`src/rtl/serial_bus_pkg.sv`:
```
// Shared types and constants for the serial bus sequencer.
// FSM states, beat counts and the latched transaction bundle.
package serial_bus_pkg;

  localparam int LANE_W     = 8;
  localparam int ADDR_BEATS = 4;
  localparam int DATA_BEATS = 4;
  localparam int CMD_WRITE  = 0;

  typedef enum logic [2:0] {
    S_IDLE,
    S_ADDR,
    S_CMD,
    S_WAIT,
    S_DATA,
    S_DONE
  } state_t;

  typedef struct packed {
    logic        id;
    logic        we;
    logic [31:0] addr;
    logic [31:0] wdata;
  } txn_t;

endpackage

```
`src/rtl/serial_bus_sequencer_rr_arbiter2.sv`:
```
// Two-way round-robin arbiter with last-granted pointer.
// Pointer resets to requester 1 so requester 0 wins the first tie.
module rr_arbiter2 (
  input  logic clk,
  input  logic rst_n,
  input  logic req0,
  input  logic req1,
  input  logic take,
  output logic gnt,
  output logic gnt_id
);

  logic last;

  // Sole requester wins; on a tie the one not granted last wins
  always_comb begin
    gnt    = req0 | req1;
    gnt_id = (req0 & req1) ? ~last : req1;
  end

  // Remember who was granted when the grant is consumed
  always_ff @(posedge clk or negedge rst_n) begin
    if (!rst_n)
      last <= 1'b1;
    else if (take && gnt)
      last <= gnt_id;
  end

endmodule

```
`src/rtl/serial_bus_sequencer.sv`:
```
// Serial bus sequencer: arbitrates two requesters and runs
// ADDR/CMD/WAIT/DATA/DONE beats over byte-wide pad lanes.
module serial_bus_sequencer
  import serial_bus_pkg::*;
#(
  parameter int WAIT_CYCLES = 0
) (
  input  logic        clk,
  input  logic        rst_n,
  input  logic        req0,
  input  logic        req1,
  input  logic        we0,
  input  logic        we1,
  input  logic [31:0] addr0,
  input  logic [31:0] addr1,
  input  logic [31:0] wdata0,
  input  logic [31:0] wdata1,
  output logic        ack0,
  output logic        ack1,
  output logic [31:0] rdata,
  output logic [7:0]  pad_ctl,
  output logic [7:0]  pad_dout,
  output logic [7:0]  pad_oe,
  input  logic [7:0]  pad_din,
  output logic        busy
);

  localparam logic [2:0] ADDR_LAST = 3'(ADDR_BEATS - 1);
  localparam logic [2:0] DATA_LAST = 3'(DATA_BEATS - 1);
  localparam logic [2:0] WAIT_LAST =
    (WAIT_CYCLES > 0) ? 3'(WAIT_CYCLES - 1) : 3'd0;

  state_t      state, state_n;
  logic [2:0]  beat, beat_n;
  txn_t        txn, txn_n;
  logic [23:0] rbuf;
  logic        gnt, gnt_id;

  logic [7:0]  ctl_n, dout_n, oe_n;
  logic        ack0_n, ack1_n, busy_n;

  rr_arbiter2 u_arb (
    .clk    (clk),
    .rst_n  (rst_n),
    .req0   (req0),
    .req1   (req1),
    .take   (state == S_IDLE),
    .gnt    (gnt),
    .gnt_id (gnt_id)
  );

  // Next state, beat counter and transaction latch
  always_comb begin
    state_n = state;
    beat_n  = beat;
    txn_n   = txn;
    unique case (state)
      S_IDLE: if (gnt) begin
        state_n     = S_ADDR;
        beat_n      = 3'd0;
        txn_n.id    = gnt_id;
        txn_n.we    = gnt_id ? we1 : we0;
        txn_n.addr  = gnt_id ? addr1 : addr0;
        txn_n.wdata = gnt_id ? wdata1 : wdata0;
      end
      S_ADDR: if (beat == ADDR_LAST) begin
        state_n = S_CMD;
        beat_n  = 3'd0;
      end else begin
        beat_n = beat + 3'd1;
      end
      S_CMD: begin
        beat_n  = 3'd0;
        state_n = (WAIT_CYCLES > 0) ? S_WAIT : S_DATA;
      end
      S_WAIT: if (beat == WAIT_LAST) begin
        state_n = S_DATA;
        beat_n  = 3'd0;
      end else begin
        beat_n = beat + 3'd1;
      end
      S_DATA: if (beat == DATA_LAST) begin
        state_n = S_DONE;
        beat_n  = 3'd0;
      end else begin
        beat_n = beat + 3'd1;
      end
      S_DONE: state_n = S_IDLE;
      default: begin
        state_n = S_IDLE;
        beat_n  = 3'd0;
      end
    endcase
  end

  // Outputs decoded from the upcoming state so they can be registered
  always_comb begin
    ctl_n  = '0;
    dout_n = '0;
    oe_n   = '0;
    ack0_n = 1'b0;
    ack1_n = 1'b0;
    busy_n = (state_n != S_IDLE);
    unique case (state_n)
      S_ADDR:
        ctl_n = txn_n.addr[{beat_n[1:0], 3'b000} +: LANE_W];
      S_CMD:
        ctl_n[CMD_WRITE] = txn_n.we;
      S_DATA: if (txn_n.we) begin
        dout_n = txn_n.wdata[{beat_n[1:0], 3'b000} +: LANE_W];
        oe_n   = '1;
      end
      S_DONE: begin
        ack0_n = ~txn_n.id;
        ack1_n = txn_n.id;
      end
      default: ;
    endcase
  end

  // State, transaction and registered outputs
  always_ff @(posedge clk or negedge rst_n) begin
    if (!rst_n) begin
      state    <= S_IDLE;
      beat     <= 3'd0;
      txn      <= '0;
      pad_ctl  <= '0;
      pad_dout <= '0;
      pad_oe   <= '0;
      ack0     <= 1'b0;
      ack1     <= 1'b0;
      busy     <= 1'b0;
    end else begin
      state    <= state_n;
      beat     <= beat_n;
      txn      <= txn_n;
      pad_ctl  <= ctl_n;
      pad_dout <= dout_n;
      pad_oe   <= oe_n;
      ack0     <= ack0_n;
      ack1     <= ack1_n;
      busy     <= busy_n;
    end
  end

  // Read bytes arrive LSB first; last beat lands straight in rdata
  always_ff @(posedge clk or negedge rst_n) begin
    if (!rst_n) begin
      rbuf  <= '0;
      rdata <= '0;
    end else if (state == S_DATA && !txn.we) begin
      if (beat == DATA_LAST)
        rdata <= {pad_din, rbuf};
      else
        rbuf <= {pad_din, rbuf[23:8]};
    end
  end

endmodule

```
`config.mk`:
```
export PLATFORM = asap7
export DESIGN_NAME = serial_bus_sequencer
export DESIGN_NICKNAME = d
export VERILOG_FILES = /design/src/rtl/serial_bus_pkg.sv /design/src/rtl/serial_bus_sequencer_rr_arbiter2.sv /design/src/rtl/serial_bus_sequencer.sv
export SDC_FILE = /design/constraint.sdc
export NUM_CORES = 1
export LEC_CHECK = 0
export ABC_AREA = 1
export BUFFER_PORTS_ARGS = -buffer_cell BUFx4_ASAP7_75t_R
export CAP_MARGIN = 20
export CELL_PAD_IN_SITES_DETAIL_PLACEMENT = 1
export CELL_PAD_IN_SITES_GLOBAL_PLACEMENT = 1
export CORE_MARGIN = 2.5
export CORE_UTILIZATION = 40
export CORNER = BC
export DETAILED_ROUTE_END_ITERATION = 10
export PLACE_DENSITY = 0.88
export REMOVE_ABC_BUFFERS = 1
export SLEW_MARGIN = 40
export SYNTH_ARGS = -nofsm -noshare
export SYNTH_HDL_FRONTEND = slang
export SYNTH_SLANG_ARGS = --single-unit
```
`constraint.sdc`:
```
# times in ps, capacitances in fF
create_clock -name clk -period 190 [get_ports clk]
set_input_delay 19 -clock clk [delete_from_list [all_inputs] [get_ports clk]]
set_output_delay 19 -clock clk [all_outputs]
set_load 1 [all_outputs]
```
# Yosys cells after proc, flatten, opt, wreduce, memory -nomap -nowiden
# Index checks and enable logic that the tools add are counted.
# op_classes
n_addsub	1
eq_ne	11
n_shift	2
n_mux	23
bitwise_logic	6
reduce_logical	10
# ops
op	count
two-way mux 66 bit	2
two-way mux 32 bit	2
indexed part select 32 x 6 -> 8 bit	2
two-way mux 8 bit	4
two-way mux 3 bit	7
one-hot mux 3 bit (5 select lines)	1
== test 3 x 2 -> 1 bit (second input constant)	4
== test 3 bit (second input constant)	4
one-hot mux 3 bit (4 select lines)	1
two-way mux 7 bit	1
== test 3 x 1 -> 1 bit (second input constant)	2
zero test 3 bit	2
AND reduction 2 bit	3
two-way mux 1 bit	4
inverter 1 bit	4
adder 3 x 1 -> 3 bit (second input constant)	1
nonzero test 3 bit	1
logical AND 1 bit	2
!= test 2 bit (second input constant)	1
one-hot mux 1 bit (2 select lines)	1
OR reduction 2 bit	1
AND 1 bit	1
zero test 1 bit	1
OR 1 bit	1
# totals
reg_bits	156
wordCells	69

# Depth between registers and ports, before layout
# Gate-level depths: netlist of run 1.
# depth
ltp_word	8
depth_mapped	12

# By module
# A second synthesis of run 1 with hierarchy kept.
# unflattened
hier_cells	938
hier_area_um2	125.461
# by_module_without_submodules
mod	n_inst	cells_each	area_each_um2
serial_bus_sequencer	1	928	124.207
rr_arbiter2	1	10	1.254

# Worst setup path before layout of run 1
# OpenSTA, ideal clock, no wires.
# synth_path
path_type	reg-to-reg
from	register beat[0]
to	register rbuf[10]
setup_time_ps	14.6
arrival_ps	195.8
t_required_ps	175.4
path_slack_ps	-20.5
stages_incl_launch_ff	9
path_buffers	2
period_less_slack_ps	210.5
cell_sequence	DFFASRHQNx1 -> INVx2 -> NAND2x1 -> NOR2x1 -> INVx1 -> AND2x2 -> BUFx3 -> BUFx3 -> OA21x2
# synth_via
elab_chain_cells	3
# synth_lines
element	line_no	text
start: declaration	serial_bus_sequencer.sv:34	logic [2:0] beat, beat_n;
start signal: assignment	serial_bus_sequencer.sv:135	beat <= beat_n;
== test 3 x 2 -> 1 bit	serial_bus_sequencer.sv:152	if (beat == DATA_LAST)
inverter 1 bit (no source line)	-	
AND reduction 2 bit (no source line)	-	
end signal: assignment	serial_bus_sequencer.sv:155	rbuf <= {pad_din, rbuf[23:8]};
end: declaration	serial_bus_sequencer.sv:36	logic [23:0] rbuf;
# Every way passes these cells.
# A chain may end at the register's enable or synchronous reset.

# Final worst setup path of run 1
# layout_path
from	register state[0]
to	register pad_dout[2]
# layout_via
elab_chain_cells	6
elab_cells_between_ends	18
cone_classes	6 x eq/ne; 1 x shift; 9 x mux; 2 x reduce/logical
# layout_lines
element	line_no	text
start: declaration	serial_bus_sequencer.sv:33	state_t state, state_n;
start signal: assignment	serial_bus_sequencer.sv:134	state <= state_n;
== test 3 bit or == test 3 x 1 -> 1 bit (tied branches)	serial_bus_sequencer.sv:57	unique case (state)
OR reduction 2 bit (no source line)	-	
one-hot mux 3 bit (4 select lines)	serial_bus_sequencer.sv:57	
indexed part select 32 x 6 -> 8 bit	serial_bus_sequencer.sv:110	dout_n = txn_n.wdata[{beat_n[1:0], 3'b000} +: LANE_W];
two-way mux 8 bit	serial_bus_sequencer.sv:109	S_DATA: if (txn_n.we) begin
two-way mux 8 bit (*)	serial_bus_sequencer.sv:104	unique case (state_n)
net dout_n[2]	serial_bus_sequencer.sv:39	logic [7:0] ctl_n, dout_n, oe_n;
end signal: assignment	serial_bus_sequencer.sv:138	pad_dout <= dout_n;
end: declaration	serial_bus_sequencer.sv:22	output logic [7:0] pad_dout,
# The timed path passes the listed nets; every way through them passes the cells marked *.

==> summary.txt, run 1 <==
Power and ir drop
  • Power per standard cell area: around 45000 mW/mm²
  • Pwr Total: just over 8 mW
  • Leak: between 90 and 100 nW
  • Max IR drop VDD: around 16 mV

Drt
  • Antenna viol nets, final: 0
  • Wl on M2: approximately 1300 µm
  • Drt pass-1 iters: 4
  • M4 routed WL: 464 µm
  • # DRC: 0
  • DR vias: 10300
  • 1st-iter DRT viols: 118
  • DR WL/cell: ~2.4 µm
  • Vias per std cell: around 6.2
  • M3 wire len: around 2000 µm
  • DRT Wirelength: between 3000 and 4000 µm

GRT
  • First-pass GRT wire length: 5893 µm
  • Largest net degree at the start of global routing: between 40 and 50
  • Total GRT Usage: under 10%
  • Grt ovf: 0
  • Vias in the first global route: 10340

Clock tree
  • CTS Buf Count: 17
  • CTS tree: done
  • Worst-Skew Late Latency: 62 ps
  • H-tree levels: 4
  • Clock Root Buffer: BUFx4
  • Worst-case clock buffer depth: 2
  • Worst-path clk slew: around 16 ps
  • Clk sinks: 149

Die
  • IO Pins: 201
  • Initial Util: approximately two fifths
  • Std cell rows: 64
  • Core Box Area: around 300 µm²
  • Die width: about 23 µm
  • DIE AREA: roughly 510 µm²
  • Die height: between 20 and 25 µm

STA
  • Post-route minimum period: 210.2 ps
  • Final WS setup: -20.22 ps
  • RSZ-0062 raised after global routing: yes
  • Max-slew headroom: 51.55%
  • Setup Skew: ~4.2 ps
  • Setup TNS: -715.8 ps
  • Slew Limit Fails: 0
  • Final period utilization: 110.6%
  • Setup violators final: a little under 80
  • Final hold vios: 0
  • Slew at the pin closest to its max-slew limit: between 150 and 200 ps
  • Fmax achieved: 4757 MHz

Setup path
  • Reg2reg path depth: 10
  • Worst EP required: approximately 240 ps
  • Crit path launch type: flip-flop
  • R2R setup slack: -20 ps
  • R2R Path Start: state[0]
  • Max FO, Critical Path: 10
  • FF-to-FF End: pad_dout[2]
  • Crit path kind: reg -> reg
  • CP Capture Type: flip-flop
  • Data arrival time of the worst path: 256 ps

Layout
  • N_diodes: 0
  • Cell Count, Final, Fillers Out: between 1500 and 2000
  • Nets: approximately 1700
  • Most common cell after layout, fill and taps aside: BUFx4
  • Most frequent cells in the layout: BUFx4, INVx1, BUFx2
  • Share of layout cells above drive strength 1: between 30 and 40%
  • Area grow syn2layout: 45.38%
  • Final instance area: approximately 180 µm²

Place
  • Inst Count DP: between 1000 and 1500
  • Port Buf Inserts: 200
  • Area after DPL: between 150 and 200 µm²
  • GP Congestion: ~0.54
  • HPWL after detailed placement: 2606 µm

Status
  • Outcome: finished, violations left
  • Failing checks: setup timing

Synthesis
  • Primary FF master, synth: DFFASRHQNx1
  • Synth async-reset ratio: 100.0%
  • Syn Inst Count: roughly 940
  • Synth Register Bits: between 100 and 150
  • Sequential share of the synthesized area: 45.41%
  • Average size of a mapped cell: 0.1328 µm²
  • Largest family of logic cells by synthesized area: compound AO/OA/AOI/OAI gates
  • Compound-Gate Fraction of Synth Area: around 22%
  • Post-synthesis simple-gate area fraction: roughly a fifth
  • Synth warn: 1
  • Post-synthesis cell type count: 29
  • Post-Syn Area: approximately 120 µm²
  • Post-synthesis adder-cell area fraction: 0%
  • XOR/XNOR Fraction of Synth Area: less than 1%

Hold path
  • WHS Endpoint: txn[46]
  • Hold Path Origin: addr1[14]
  • HP Class: in -> reg
  • Hold depth: 6

Flow run
  • Max Cap Violations: 0
-- worst max-delay path, cell delays in order (launching register included) --
cell         delay, ps
DFFASRHQNx1         43
BUFx6f              19
NAND3x2             18
NOR2x2              13
BUFx6f              20
BUFx3               21
NOR2x1              12
AOI21x1             11
AOI21x1             12
OAI21x1             10
AOI21x1              9
-- Yosys cell counts (all sizes together) (6+ instances only) --
cell type    n  area, µm²
AND2         6     0.5832
AND3        10     0.8748
AO21        56      4.899
AOI21      113      13.18
BUF         60      5.395
DFFASRHQN  149      56.48
INV        180      8.004
NAND2      136      12.13
NOR2       121      10.88
OA21        22      2.245
OAI21       61      7.115
OR2         13      1.137
-- registers in the layout (all words and copies together) (netlist names) --
signal,flops
pad_ctl,8
pad_dout,8
pad_oe,1
busy,1
rdata,32
rbuf,24
state,3
u_arb.last,1
ack1,1
ack0,1
txn,66
beat,3
-- metrics by stage --
stage               hold WS [ps]  setup slack [ps]  util [%]
floorplan                 -6.792            -257.6         -
global placement           32.92            -12.98     53.06
detailed placement         33.44            -15.25     53.06
CTS                      0.09638            -14.18     59.34
global route             0.05446            -26.08     59.63
finish                     1.422            -20.22     59.63
-- worst max path at each step --
stage | slack [ps] | from | end
4_1_cts | -14 | state[0] | pad_dout[2]
3_5_place_dp | -15 | state[1] | pad_dout[0]
5_1_grt | -26 | state[0] | pad_dout[2]
6_report | -20 | state[0] | pad_dout[2]
2_1_floorplan | -258 | u_arb.last | pad_dout[0]
3_3_place_gp | -13 | state[1] | pad_dout[4]
-- timing repair --
| action | in CTS | in global routing |
|---|---|---|
| endpoints found under the setup margin | 74 | 96 |
| hold buffers | 147 | 4 |
| gates resized for setup | 37 | 12 |
| setup buffers | 11 | 3 |
| hold endpoints to repair | 115 | 4 |
| cloned | 5 | 0 |
| pin swaps | 8 | 2 |
-- logic make-up after synthesis --
group           count (synthesis)
simple gates                  291
compound gates                255
buf+inv                       240
flops                         149
xor+xnor                        1
other cells                     1
-- where the power goes --
| part | internal [mW] | total [mW] | switching, mW | leakage, nW |
|---|---|---|---|---|
| registers | 1.66 | 1.90 | 0.246 | 16.2 |
| logic | 2.20 | 5.05 | 2.85 | 76.9 |
| clock network | 0.648 | 1.16 | 0.517 | 4.75 |
-- layout make-up --
cell class | count | area, µm²
sequential | 149 | 56.48
multi-input combinational | 548 | 55.39
inverter | 180 | 8.077
tie | 149 | 6.517
timing repair buffer | 469 | 45.26
tap | 128 | 3.732
clock buffer | 21 | 4.141
clock inverter | 11 | 1.254
fill | 2239 | 122.4
-- routing by layer --
layer	part of all wire, %	track usage (%)
M7	0	0
M6	0	0
M5	4.0	2.433
M3	52	20.02
M2	32	17.68
M4	12	4.136
(Power assumes the default switching activity.)
==> run 2, diff against run 1 <==
--- a/config.mk
+++ b/config.mk
@@ -5,16 +5,15 @@
 export SDC_FILE = /design/constraint.sdc
 export NUM_CORES = 1
 export LEC_CHECK = 0
-export ABC_AREA = 1
 export BUFFER_PORTS_ARGS = -buffer_cell BUFx4_ASAP7_75t_R
 export CAP_MARGIN = 20
 export CELL_PAD_IN_SITES_DETAIL_PLACEMENT = 1
 export CELL_PAD_IN_SITES_GLOBAL_PLACEMENT = 1
 export CORE_MARGIN = 2.5
-export CORE_UTILIZATION = 40
+export CORE_UTILIZATION = 41
 export CORNER = BC
 export DETAILED_ROUTE_END_ITERATION = 10
-export PLACE_DENSITY = 0.88
+export PLACE_DENSITY = 0.8
 export REMOVE_ABC_BUFFERS = 1
 export SLEW_MARGIN = 40
 export SYNTH_ARGS = -nofsm -noshare
==> run 2 against run 1 <==
The run still ends with setup timing unresolved; global-route usage is 0.87 points higher; sequential share of layout area is 0.67 points lower; register-to-register slack worse by 39 ps; clock power hardly changed.
==> summary.txt, run 2 <==
Die
  • Std cell rows: 63 (-1.6%)
  • IO Pins: 201 (unchanged)
  • Core Box Area: 293.0 µm² (-3.4%)
  • Die width: 22.30 µm (-1.5%)
  • Die height: 22.30 µm (-1.5%)
  • DIE AREA: 497.1 µm² (-3.0%)
  • Initial Util: 41.86% (+0.84 points)

Setup path
  • Max FO, Critical Path: 6 (-4)
  • Worst EP required: 239 ps (+3 ps)
  • Crit path kind: reg -> reg
  • Crit path launch type: flip-flop
  • Data arrival time of the worst path: 298 ps (+42 ps)
  • CP Capture Type: flip-flop

Layout
  • Fill count: 2118 (-5.4%)
  • FF/Latch Area: 56.48 µm² (unchanged)
  • Multi-input logic area: 55.97 µm² (+1.1%)
  • Most flops, register: txn
  • Final instance area: 184.8 µm² (+2.2%)
  • Share of layout cells above drive strength 1: 60.65% (+23 points)
  • Most frequent cells in the layout: BUFx4, BUFx2, DFFASRHQNx1, TIEHIx1, OA211x2
  • Regs by FF count: txn: 66 flops, rdata: 32 flops, rbuf: 24 flops
  • Nets: 1565 (-5.5%)
  • Number of flip-flops under the largest register name: 66 (unchanged)
  • N_diodes: 0 (unchanged)
  • Most common cell after layout, fill and taps aside: BUFx4
  • Area grow syn2layout: 50.68%

Drt
  • Antenna viol nets, final: 0 (unchanged)
  • DRT Wirelength: 4404 µm (+13%)
  • Wl on M2: 1328 µm (+5.1%)
  • DR WL/cell: 2.819 µm (+19%)
  • 1st-iter DRT viols: 242 (+110%)
  • M4 routed WL: 649 µm (+40%)
  • # DRC: 0 (unchanged)
  • Drt pass-1 iters: 4 (unchanged)
  • DR vias: 11090 (+7.7%)
  • Vias per std cell: 7.101 (+14%)
  • Top sig layer: M7
  • M3 wire len: 2249 µm (+11%)

Synthesis
  • Post-synth top area share: 46.05% (+0.64 points)
  • Largest family of logic cells by synthesized area: compound AO/OA/AOI/OAI gates
  • Post-synthesis simple-gate area fraction: 8.974% (-12 points)
  • Cell taking the most area after synthesis: DFFASRHQNx1
  • Post-synthesis cell type count: 33 (+14%)
  • Synth Register Bits: 149 (unchanged)
  • Post-Syn Area: 122.7 µm² (-1.4%)
  • Synth warn: 1 (unchanged)
  • Most common library cells after synthesis: DFFASRHQNx1, OA211x2, INVx1
  • XOR/XNOR Fraction of Synth Area: 0.1308% (+0.0018 points)
  • Synth async-reset ratio: 100.0% (unchanged)
  • Primary FF master, synth: DFFASRHQNx1
  • Ranking of synthesized cells by area: DFFASRHQNx1, OA211x2, AO211x2
  • Average size of a mapped cell: 0.1524 µm² (+15%)
  • Post-synthesis adder-cell area fraction: 0% (unchanged)
  • Count leader, synth: DFFASRHQNx1
  • Syn Inst Count: 805 (-14%)
  • Sequential share of the synthesized area: 46.05% (+0.64 points)
  • Compound-Gate Fraction of Synth Area: 35.77% (+13 points)

Clock tree
  • Clk sinks: 149 (unchanged)
  • H-tree levels: 4 (unchanged)
  • CTS Buf Count: 17 (unchanged)
  • Worst-case clock buffer depth: 2 (unchanged)
  • Clock Root Buffer: BUFx4
  • CTS tree: done
  • Worst-path clk slew: 13 ps (-3 ps)
  • Worst-Skew Late Latency: 66 ps (+4 ps)

STA
  • Worst hold slack: 2.086 ps (+0.6638 ps)
  • Post-route minimum period: 249.3 ps (+39.07 ps)
  • Setup violators final: 125 (+58%)
  • Setup Skew: 6.472 ps (+2.260 ps)
  • Final period utilization: 131.2% (+21 points)
  • Max-slew headroom: 63.90% (+12 points)
  • Fmax achieved: 4011 MHz (-16%)
  • Final WS setup: -59.29 ps (-39.07 ps)
  • Slew at the pin closest to its max-slew limit: 115.5 ps (-39.50 ps)
  • RSZ-0062 raised after global routing: yes
  • Slew Limit Fails: 0 (unchanged)
  • Final hold vios: 0 (unchanged)

GRT
  • Grt ovf: 0 (unchanged)
  • First-pass GRT wire length: 6271 µm (+6.4%)
  • Vias in the first global route: 10510 (+1.6%)
  • Largest net degree at the start of global routing: 35 (-15%)
  • Total GRT Usage: 10.01% (+0.87 points)

Flow run
  • Max Cap Violations: 0 (unchanged)

Place
  • GP Congestion: 0.5496 (+1.5%)
  • HPWL after detailed placement: 2638 µm (+1.3%)
  • Area after DPL: 158.4 µm² (-1.5%)
  • Port Buf Inserts: 200 (unchanged)

Power and ir drop
  • Power per standard cell area: 46830 mW/mm² (+4.3%)
  • Max IR drop VDD: 14.31 mV (-11%)
  • Leak: 103.1 nW (+5.4%)

Status
  • Outcome: finished, violations left
  • Failing checks: setup timing

Hold path
  • HP Class: in -> reg
==> run 2: kinds of logic (layout without fill, tap and decap cells) <==
logic type,Yosys count,count (layout)
buf+inv,187,670
xor+xnor,1,1
simple gates,123,123
compound gates,344,344
other cells,1,149
flops,149,149
==> run 2: worst paths after layout <==
path                       depth (start not counted)  slack [ps]    endpoint  startpoint
max                                               10         -59  pad_ctl[5]    state[0]
min                                                5           2     txn[40]    addr0[8]
max reg2reg                                       10         -59  pad_ctl[5]    state[0]
min reg2reg                                        1          41     rbuf[0]     rbuf[0]
max in group asynchronous                          5          98  u_arb.last       rst_n
min in group asynchronous                          5          12    rbuf[21]       rst_n
==> run 2: metrics by stage <==
step | setup TNS [ps] | worst slack (ps) | cells | power [mW] | utilization [%]
5_1_grt | -2763 | -63.58 | 1562 | 8.878 | 63.08
2_1_floorplan | -25915 | -289.9 | 877 | 5.233 | -
3_5_place_dp | -1092 | -49.16 | 1307 | 6.755 | 54.06
3_3_place_gp | -902.2 | -43.30 | 1307 | 6.692 | 54.06
6_report | -2339 | -59.29 | 1562 | 8.656 | 63.08
4_1_cts | -1236 | -49.00 | 1546 | 8.276 | 62.19
==> run 2: layer usage <==
layer | vias up | global-route usage, %
M1 | 3890 | -
M2 | 6163 | 18.77
M3 | 907 | 21.67
M4 | 128 | 5.142
M5 | 2 | 3.015
M6 | 2 | 0
M7 | - | 0
==> run 2: area by class of cell <==
type	instances	area share (%)
clock buffer	17	1.822
clock inverter	15	1.751
tap	126	1.988
inverter	111	2.690
multi-input combinational	468	30.28
sequential	149	30.56
timing repair buffer	527	27.38
tie	149	3.526
==> run 2: worst max-delay path, cell delays in order (launching register included) <==
cell	delay (ps)
DFFASRHQNx1	52
BUFx3	19
AND2x4	15
AND3x1	20
AOI221x1	14
BUFx3	23
INVx4	11
BUFx3	20
OA211x2	23
AO21x1	14
OA211x2	20
==> run 2: repair_timing <==
action                                  CTS  global route
endpoints found under the setup margin   77           126
hold endpoints to repair                115             3
hold buffers                            182             3
gates resized for setup                  42            33
setup buffers                            14            14
pin swaps                                12            17
gates cloned                             11             1
==> run 2: power breakdown <==
group          switching (mW)  total, mW  internal (mW)  leakage (nW)
Sequential              0.270       2.21           1.94          16.9
Clock                   0.583       1.15          0.564          4.50
Combinational            2.32       5.30           2.98          81.7
Total                    3.17       8.66           5.48           103
==> run 3, diff against run 2 <==
--- a/config.mk
+++ b/config.mk
@@ -15,6 +15,7 @@
 export DETAILED_ROUTE_END_ITERATION = 10
 export PLACE_DENSITY = 0.8
 export REMOVE_ABC_BUFFERS = 1
+export SKIP_CTS_REPAIR_TIMING = 1
 export SLEW_MARGIN = 40
 export SYNTH_ARGS = -nofsm -noshare
 export SYNTH_HDL_FRONTEND = slang
==> run 3 against run 2 <==
The run still ends with setup timing unresolved; via count shrank 2.0%; register-to-register slack gained 4 ps; clock-buffer cell count is the same; cell area decreased by 1.2%; critical path depth unchanged; clock power about the same; hold slack worse by 1.9 ps; sequential share of layout area grew 0.38 points; largest power group unchanged; fmax rose by 1.6%; routed wire length decreased by 2.7%.
==> summary.txt, run 3 (synthesized netlist as in run 2, its figures left out) <==
Layout
  • N_diodes: 0 (unchanged)
  • Most frequent cells in the layout: BUFx4, BUFx2, DFFASRHQNx1, TIEHIx1, OA211x2
  • Fill count: 2118 (unchanged)
  • Share of layout cells above drive strength 1: 60.28% (-0.37 points)
  • FF/Latch Area: 56.48 µm² (unchanged)
  • Cell Count, Final, Fillers Out: 1551 (-0.70%)
  • Most common cell after layout, fill and taps aside: BUFx4
  • Nets: 1554 (-0.70%)
  • Regs by FF count: txn: 66 flops, rdata: 32 flops, rbuf: 24 flops
  • Multi-input logic area: 55.74 µm² (-0.42%)
  • Most flops, register: txn
  • Number of flip-flops under the largest register name: 66 (unchanged)
  • Area grow syn2layout: 48.84%

Die
  • Std cell rows: 63 (unchanged)
  • Die height: 22.30 µm (unchanged)
  • Core Box Area: 293.0 µm² (unchanged)
  • Die width: 22.30 µm (unchanged)
  • Initial Util: 41.86% (unchanged)
  • IO Pins: 201 (unchanged)
  • DIE AREA: 497.1 µm² (unchanged)

Setup path
  • Worst-path cell chain: BUFx3 -> NOR2x1 -> AO21x1 -> AOI221x1 -> BUFx6f -> INVx6 -> BUFx6f -> OA211x2 -> OR3x1 -> OA211x2
  • Crit path launch type: flip-flop
  • Data arrival time of the worst path: 303 ps (+5 ps)
  • CP top delay family: compound AO/OA/AOI/OAI gates
  • Crit path kind: reg -> reg
  • CP Capture Type: flip-flop
  • Delay of the slowest critical-path stage: 57 ps (+4 ps)
  • Buf/Inv on CP: 4 (unchanged)
  • Worst EP required: 248 ps (+9 ps)
  • Max FO, Critical Path: 6 (unchanged)
  • CP max-delay cell: DFFASRHQNx1

GRT
  • Total GRT Usage: 7.953% (-2.1 points)
  • Grt ovf: 0 (unchanged)
  • Vias in the first global route: 9042 (-14%)
  • M2 Track Usage GR: 16.00% (-2.8 points)
  • Routing usage on M4: 4.704% (-0.44 points)
  • Largest net degree at the start of global routing: 41 (+17%)
  • First-pass GRT wire length: 5043 µm (-20%)
  • M3 usage: 15.38% (-6.3 points)
  • Busiest grt layer: M2

Drt
  • DRT Wirelength: 4283 µm (-2.7%)
  • 1st-iter DRT viols: 230 (-5.0%)
  • Vias per std cell: 7.008 (-1.3%)
  • # DRC: 0 (unchanged)
  • Antenna viol nets, final: 0 (unchanged)
  • Drt pass-1 iters: 4 (unchanged)
  • DR vias: 10870 (-2.0%)
  • DR WL/cell: 2.761 µm (-2.1%)

Status
  • Outcome: finished, violations left
  • Failing checks: setup timing

Clock tree
  • CTS Buf Count: 17 (unchanged)
  • Clk sinks: 149 (unchanged)
  • Clock Root Buffer: BUFx4
  • Worst-path clk slew: 14 ps (about the same)
  • H-tree levels: 4 (unchanged)
  • CTS tree: done
  • Worst-case clock buffer depth: 2 (unchanged)
  • Worst-Skew Late Latency: 66 ps (about the same)

Power and ir drop
  • Power per standard cell area: 46320 mW/mm² (-1.1%)
  • Switching pwr: 3.103 mW (-2.2%)
  • Switch share: 36.69% (+0.051 points)
  • Comb power frac: 60.3% (-0.9 points)
  • Max IR drop VDD: 13.57 mV (-5.2%)
  • Internal: 5.354 mW (-2.4%)
  • Pwr Total: 8.456 mW (-2.3%)
  • Clock share of power: 13.6% (+0.3 points)
  • Leak: 100.8 nW (-2.3%)
  • Seq pwr share: 26.1% (+0.6 points)

STA
  • Final hold vios: 0 (unchanged)
  • RSZ-0062 raised after global routing: yes
  • Fmax achieved: 4077 MHz (+1.6%)
  • Setup Skew: 5.940 ps (-0.5314 ps)
  • Setup violators final: 107 (-14%)
  • Max-slew headroom: 63.15% (-0.75 points)
  • Final period utilization: 129.1% (-2.1 points)
  • Post-route minimum period: 245.3 ps (-4.034 ps)
  • Final WS setup: -55.26 ps (+4.034 ps)
  • Slew Limit Fails: 0 (unchanged)
  • Slew at the pin closest to its max-slew limit: 117.9 ps (+2.393 ps)

Place
  • HPWL after detailed placement: 2638 µm (unchanged)
  • Inst Count DP: 1307 (unchanged)
  • Port Buf Inserts: 200 (unchanged)
  • GP Congestion: 0.5496 (unchanged)

Flow run
  • Max Cap Violations: 0 (unchanged)

Hold path
  • HP Class: in -> reg
## run 3: cell types whose count changed in the layout (fill, tap and decap cells not counted), sizes merged
cell,change
BUF,-12
OR4,+1
## run 3: through the flow
step | setup slack (ps) | instance area [µm²] | TNS, ps | hold slack [ps] | util (%)
global route | -60.36 | 182.6 | -2597 | -0.9628 | 62.31
global placement | -43.30 | 158.4 | -902.2 | 35.45 | 54.06
CTS | -51.73 | 165.0 | -1231 | -35.34 | 56.32
finish | -55.26 | 182.6 | -1964 | 0.1863 | 62.31
detailed placement | -49.16 | 158.4 | -1092 | 35.27 | 54.06
floorplan | -289.9 | 123.0 | -25915 | -6.792 | -
## run 3: layer usage
layer / vias to the layer above / wire length, µm
M1: 3871 / -
M2: 6084 / 1328
M3: 760 / 2174
M4: 153 / 566
M5: 2 / 214
M6: 0 / 0
M7: - / 0
## run 3: path summary, 6_finish.rpt
path                       slack (ps)          end  depth (start not counted)      from
max in group asynchronous          96   u_arb.last                          5     rst_n
hold reg to reg                    41      rbuf[7]                          1   rbuf[7]
setup / recovery                  -55  pad_dout[3]                         10  state[0]
min in group asynchronous          12     rbuf[21]                          5     rst_n
setup reg to reg                  -55  pad_dout[3]                         10  state[0]
hold / removal                    0.2      txn[40]                          5  addr0[8]
## run 3: worst register-to-register path: cells and delay by family (launching register included)
family	cells	stage delay, ps
AND/OR/NAND/NOR	2	29
flip-flops	1	57
buffers and inverters	4	65
AO/OA/AOI/OAI	4	89
## run 3: power groups by stage
stage / Clock [mW] / Sequential, mW / Combinational [mW]
2_1_floorplan: 0 / 2.24 / 2.99
3_3_place_gp: 0 / 2.21 / 4.48
3_5_place_dp: 0 / 2.23 / 4.53
4_1_cts: 1.14 / 2.20 / 4.55
5_1_grt: 1.19 / 2.24 / 5.26
6_report: 1.15 / 2.21 / 5.10
## run 3: area by class of cell
type                    count  area share (%)
clock buffers              17           1.845
flip-flops and latches    149           30.94
clock inverters            15           1.773
multi-input cells         469           30.53
repair buffers            515           26.59
inverters                 111           2.739
well taps                 126           2.012
tie cells                 149           3.570
